[src/rtl/multi_event_sampler.sv]
// Multi-channel sliding-window sampler: freezes PRE pre-trigger samples, the trigger sample and the post samples.
// Latency WINDOW-PRE-1 edges from trigger to event_valid; Ch never stalls, a held event blocks triggers until event_saved.
module multi_event_sampler #(
  parameter int N_CH   = 16,
  parameter int SAMP_W = 2,
  parameter int WINDOW = 32,
  parameter int PRE    = 8,
  parameter int CNT_W  = 16
) (
  input  logic                                  clk_500,
  input  logic                                  reset,
  input  logic [N_CH-1:0][SAMP_W-1:0]           Ch,
  input  logic                                  trigger,
  input  logic                                  event_saved,
  output logic [N_CH-1:0][WINDOW*SAMP_W-1:0]    evento,
  output logic                                  event_valid,
  output logic                                  armed,
  output logic [CNT_W-1:0]                      trig_count,
  output logic [CNT_W-1:0]                      lost_count
);
  localparam int WIN_W  = WINDOW * SAMP_W;
  localparam int POST_N = WINDOW - PRE - 1;
  localparam int CW     = $clog2(WINDOW + 1);

  typedef enum logic [1:0] {FILL, ARMED, POST, HOLD} state_t;

  state_t                     state, state_nxt;
  logic [N_CH-1:0][WIN_W-1:0] win, win_nxt;
  logic                       trig_d;
  logic                       trig_edge;
  logic [CW-1:0]              fill_cnt, fill_cnt_nxt;
  logic [CW-1:0]              post_cnt, post_cnt_nxt;
  logic                       capture;
  logic                       lost;

  assign trig_edge = trigger & ~trig_d;
  assign lost      = trig_edge & (state != ARMED);

  always_comb begin
    for (int c = 0; c < N_CH; c++) begin
      win_nxt[c] = {win[c][WIN_W-SAMP_W-1:0], Ch[c]};
    end
  end

  always_comb begin
    state_nxt    = state;
    fill_cnt_nxt = fill_cnt;
    post_cnt_nxt = post_cnt;
    capture      = 1'b0;
    case (state)
      FILL: begin
        fill_cnt_nxt = fill_cnt + CW'(1);
        if (fill_cnt == CW'(PRE - 1)) state_nxt = ARMED;
      end
      ARMED: begin
        if (trig_edge) begin
          // With no post samples the trigger sample itself completes the window.
          if (POST_N == 0) begin
            capture   = 1'b1;
            state_nxt = HOLD;
          end else begin
            post_cnt_nxt = CW'(POST_N);
            state_nxt    = POST;
          end
        end
      end
      POST: begin
        post_cnt_nxt = post_cnt - CW'(1);
        if (post_cnt == CW'(1)) begin
          capture   = 1'b1;
          state_nxt = HOLD;
        end
      end
      HOLD: begin
        if (event_saved) state_nxt = ARMED;
      end
      default: state_nxt = FILL;
    endcase
  end

  always_ff @(posedge clk_500) begin
    if (!reset) begin
      state       <= FILL;
      fill_cnt    <= '0;
      post_cnt    <= '0;
      win         <= '0;
      trig_d      <= 1'b0;
      evento      <= '0;
      event_valid <= 1'b0;
      armed       <= 1'b0;
      trig_count  <= '0;
      lost_count  <= '0;
    end else begin
      state    <= state_nxt;
      fill_cnt <= fill_cnt_nxt;
      post_cnt <= post_cnt_nxt;
      win      <= win_nxt;
      trig_d   <= trigger;
      armed    <= (state_nxt == ARMED);
      if (capture) begin
        evento      <= win_nxt;
        event_valid <= 1'b1;
        trig_count  <= trig_count + CNT_W'(1);
      end else if ((state == HOLD) && event_saved) begin
        event_valid <= 1'b0;
      end
      if (lost && (lost_count != {CNT_W{1'b1}})) lost_count <= lost_count + CNT_W'(1);
    end
  end
endmodule

[config.mk]
export PLATFORM = ihp-sg13g2
export DESIGN_NAME = multi_event_sampler
export DESIGN_NICKNAME = d
export VERILOG_FILES = /design/src/rtl/multi_event_sampler.sv
export SDC_FILE = /design/constraint.sdc
export NUM_CORES = 2
export LEC_CHECK = 0
export ABC_AREA = 1
export BUFFER_PORTS_ARGS = -buffer_cell sg13g2_buf_2
export CAP_MARGIN = 0
export CORE_MARGIN = 24
export CORE_UTILIZATION = 55
export DETAILED_ROUTE_END_ITERATION = 12
export GPL_TIMING_DRIVEN = 1
export PLACE_DENSITY_LB_ADDON = 0.3
export SYNTH_ARGS = -nofsm -noshare
export SYNTH_HDL_FRONTEND = slang
export SYNTH_SLANG_ARGS = --single-unit
[constraint.sdc]
create_clock -name clk_500 -period 3.3 [get_ports clk_500]
set_clock_uncertainty 0.15 [all_clocks]
set_input_delay 0.495 -clock clk_500 [delete_from_list [all_inputs] [get_ports clk_500]]
set_output_delay 0.495 -clock clk_500 [all_outputs]
set_load 0.02 [all_outputs]
# Yosys cells after proc, flatten, opt, wreduce, memory -nomap -nowiden
# Index checks and enable logic that the tools add are counted.
[classes]
eq_ne = 9
bitwise = 3
addsub = 4
n_mux = 11
reduce_logical = 6
[op_table]
columns = ["operator", "count"]
rows = [
  ["16-bit by 1-bit adder with 16-bit output (second input constant)", 2],
  ["16-bit inequality test (second input constant)", 1],
  ["6-bit case mux with 2 select lines", 1],
  ["2-bit 2-to-1 mux", 4],
  ["2-bit case mux with 4 select lines", 1],
  ["6-bit by 1-bit adder with 6-bit output (second input constant)", 1],
  ["6-bit by 1-bit equality test with 1-bit output (second input constant)", 1],
  ["6-bit by 3-bit equality test with 1-bit output (second input constant)", 1],
  ["6-bit 2-to-1 mux", 1],
  ["6-bit by 1-bit subtractor with 6-bit output (second input constant)", 1],
  ["2-bit by 1-bit equality test with 1-bit output (second input constant)", 2],
  ["2-bit equality test (second input constant)", 2],
  ["1-bit 2-to-1 mux", 4],
  ["2-bit nonzero test", 2],
  ["1-bit bitwise AND", 2],
  ["1-bit logical AND", 2],
  ["2-bit zero test", 1],
  ["2-bit by 1-bit inequality test with 1-bit output (second input constant)", 1],
  ["2-bit inequality test (second input constant)", 1],
  ["2-bit AND reduction", 1],
  ["1-bit inverter", 1],
]
[word_totals]
reg_bits = 2065
word_cells = 73

# Logic depth before layout (Yosys ltp)
[logic_depth]
depth_word = 5
mapped_depth = 17

# Worst setup path before layout
# OpenSTA, ideal clock, no wires.
[synth_timing]
kind = "input-to-reg"
startpoint = "input port trigger"
endpoint = "register lost_count[4]"
setup_ns = 0.122
setup_slack_ns = 1.687
arrival_ns = 1.341
cell_stages = 10
path_cell_list = "nand2_1 a21oi_1 nand2_1 buf_8 nor3_1 and2_1 buf_2 nand2_1 xor2_1 nor2_1"
[synth_between]
elab_chain_len = 3
[synth_lines]
columns = ["item", "line", "rtl"]
rows = [
  ["start, declared", "13", "input logic trigger,"],
  ["1-bit bitwise AND", "36", "assign trig_edge = trigger & ~trig_d;"],
  ["1-bit bitwise AND", "37", "assign lost = trig_edge & (state != ARMED);"],
  ["1-bit logical AND", "107", "if (lost && (lost_count != {CNT_W{1'b1}})) lost_count <= lost_count + CNT_W'(1);"],
  ["end signal, assigned", "107", ""],
  ["end, declared", "19", "output logic [CNT_W-1:0] lost_count"],
]
# No other way between the ends.
# A chain may end at the register's enable or synchronous reset.

# Worst setup path after layout
[layout_timing]
startpoint = "register state[0]"
endpoint = "register evento[154] (netlist bit)"
[layout_between]
elab_chain_len = 2
[layout_lines]
columns = ["item", "line", "rtl"]
rows = [
  ["start, declared", "27", "state_t state, state_nxt;"],
  ["start signal, assigned", "94", "state <= state_nxt;"],
  ["2-bit equality test", "50", "case (state)"],
  ["1-bit 2-to-1 mux", "50", ""],
  ["end signal, assigned", "101", "evento <= win_nxt;"],
  ["end, declared", "15", "output logic [N_CH-1:0][WINDOW*SAMP_W-1:0] evento,"],
]
# No other way between the ends.

==> run summary <==
WP data arrival: 2660 ps
clock sink count: 2065
CP Class: reg -> reg
DRT Metal2 WL: 166000 um
fraction of layout cells with a size suffix above 1: 12.8%
vias in the first global route: 58397
Hold Buf Count CTS: 33
Die W: 559 um
Hold Crit Class: reg -> reg
DRT iter0 DRCs: 3753
FMAX: 402 MHz
syn_area_per_cell: 18.3 um2
global-route wire length before repair: 445000 um
failing checks: fanout limit
Metal4 Wirelength: 12300 um
Pre-antenna DRT Iters: 5
TNS Setup: 0 ps
# port buffers: 1093
GRT Residual Overflow: 0
Worst setup EP type: flop
placed cells: 11206
Worst Max-Slew Pin Slew: 635 ps
core area: 259000 um2
Ys Warns: 1
P per Cell Area: 310 nW/um2
LEAKAGE: 5840 nW
drt total wl: 303000 um
Initial Utilization: 55.5%
Cell Rows: 134
vias: 58307
crit-path max FO: 8
Post-CTS Setup Bufs: 0
global-route usage over all layers: 12.1%
Clock Latency Late Sink: 440 ps
Synth-to-Final Area Change: 29.9%
Worst Path Required: 3470 ps
number of H-tree levels: 6
Resized cells post-CTS: 0
via/cell ratio: 5.03
initial antenna violation count: 0
Seq/Total Area, Yosys: 70.5%
status: complete, but fails checks
cell count after synthesis: 7834
final slew viol count: 0
worst slack, placed: 734 ps
Max-cap violations: 0
CTS root buffer: buf_16
CTS tree: done
RSZ-0062 raised after global routing: false
Nets: 11617
Clock Pin Slew Worst Setup and Hold Paths: 20 ps
routability cong.: 0.610
# IOs: 1094
max-fanout violation count: 1
Peak supply drop: 0.0321 V
antenna-violating nets left: 0
n_taps: 0
cts bufs inserted: 340
fin crit share: 75.4%
Fin. Hold Viols: 0
DRC viols: 0
min Tclk post-route: 2490 ps
Diodes inserted: 0
largest net degree at the start of global routing: 17
Core Util, Final: 72.0%
HPWL after DPL: 242000 um
worst setup margin: 813 ps
DR WL/cell: 26.1 um
Die Span Y: 559 um
Yosys reg bits: 2065
Max-slew headroom: 74.7%
r2r setup slk: 810 ps
die area: 312000 um2
CTS Buffer Depth: 4
Total Power Consumption: 0.0578 W
Distinct cells, synth: 30
cell area after synthesis: 143000 um2
final setup fails: 0
final non-filler cell total: 11590
# fillers: 10780
routed wl Metal3: 124000 um
Startpoint Class: flop
[final cells by class]
cell class	instances	area [um2]	area share, %
clock buffers	350	15900	8.52
multi-input cells	3226	27400	14.7
repair buffers	1830	15700	8.43
flip-flops and latches	2065	101000	54.3
clock inverters	1	5.44	0.00292
tie cells	2065	15000	8.04
inverters	2053	11200	6.00
[critical path, cell delays in order (launching register included)]
cell      delay [ps]
dfrbpq_1         260
inv_8             40
nand2_2           70
nor3_2            80
nand2_1          520
buf_8            240
buf_2            150
buf_1            170
buf_1            160
buf_1            150
buf_1            160
o21ai_1          130
a21oi_1           50
[where the power goes]
part	switching, W	total, W	internal [W]
Sequential	0.0000271	0.0340	0.0340
Clock	0.00744	0.0229	0.0154
Combinational	0.000700	0.000878	0.000177
Total	0.00817	0.0578	0.0496
[cell usage after synthesis]
master | count | area, um2
nand3b_1 | 1 | 12.7
nor2b_2 | 4 | 50.8
buf_1 | 470 | 3410
nand2_2 | 5 | 54.4
a21oi_1 | 1043 | 9460
and3_1 | 1 | 12.7
nor4_1 | 1 | 10.9
dfrbpq_1 | 2065 | 101000
buf_2 | 14 | 127
nor2_1 | 46 | 334
xor2_1 | 2 | 29.0
xnor2_1 | 2 | 29.0
tiehi | 1 | 7.26
o21ai_1 | 1033 | 9370
buf_16 | 1 | 45.4
nor2b_1 | 3 | 27.2
nor2_2 | 2 | 21.8
nand2_1 | 1025 | 7440
nor3_2 | 2 | 32.7
nand3_1 | 8 | 72.6
nand4_1 | 5 | 54.4
and2_1 | 5 | 45.4
or2_1 | 1 | 9.07
nor3_1 | 32 | 290
buf_8 | 2 | 47.2
nor4_2 | 2 | 43.5
inv_8 | 1 | 18.1
inv_1 | 2052 | 11200
buf_4 | 2 | 29.0
a221oi_1 | 3 | 43.5
[worst paths after layout]
check,start,to,cells past startpoint
setup / recovery,state[0],evento[154],12
hold / removal,win[502],win[504],2
setup reg to reg,state[0],evento[154],12
hold reg to reg,win[502],win[504],2
[kinds of logic after synthesis]
kind of cell / after synthesis / share of synthesized area (%)
and+or+nand+nor: 1143 / 5.93
AOI/OAI and AO/OA: 2079 / 13.2
buffers and inverters: 2542 / 10.3
DFF: 2065 / 70.5
other: 1 / 0.00506
xor gates and xnor gates: 4 / 0.0405
[metrics by stage]
stage	hold slack [ps]	instance area (um2)
global placement	99.8	170000
finish	105	186000
global route	96.9	186000
floorplan	97.7	158000
detailed placement	104	170000
CTS	82.0	186000
[cell usage in the layout, fill, tap and decap left out, drive strengths merged]
master	n
xor2	2
nand2	1030
and2	5
buf	2147
dlygate4sd3	33
a221oi	3
a21oi	1043
nor2b	7
nand3	8
nor4	3
dfrbpq	2065
xnor2	2
nor3	34
o21ai	1033
nand3b	1
tiehi	2065
nand4	5
and3	1
inv	2054
or2	1
nor2	48
[registers in the layout, indices dropped and copies added (netlist names)]
register	count
win	992
trig_d	1
event_valid	1
fill_cnt	6
armed	1
post_cnt	6
state	2
lost_count	16
evento	1024
trig_count	16
[metal layers]
layer	part of all wire, %	global-route usage (%)
Metal5	0.016	0
Metal4	4.1	0.606
Metal3	41	18.0
Metal2	55	31.2
Note: power is estimated with default switching activity, not from simulation.
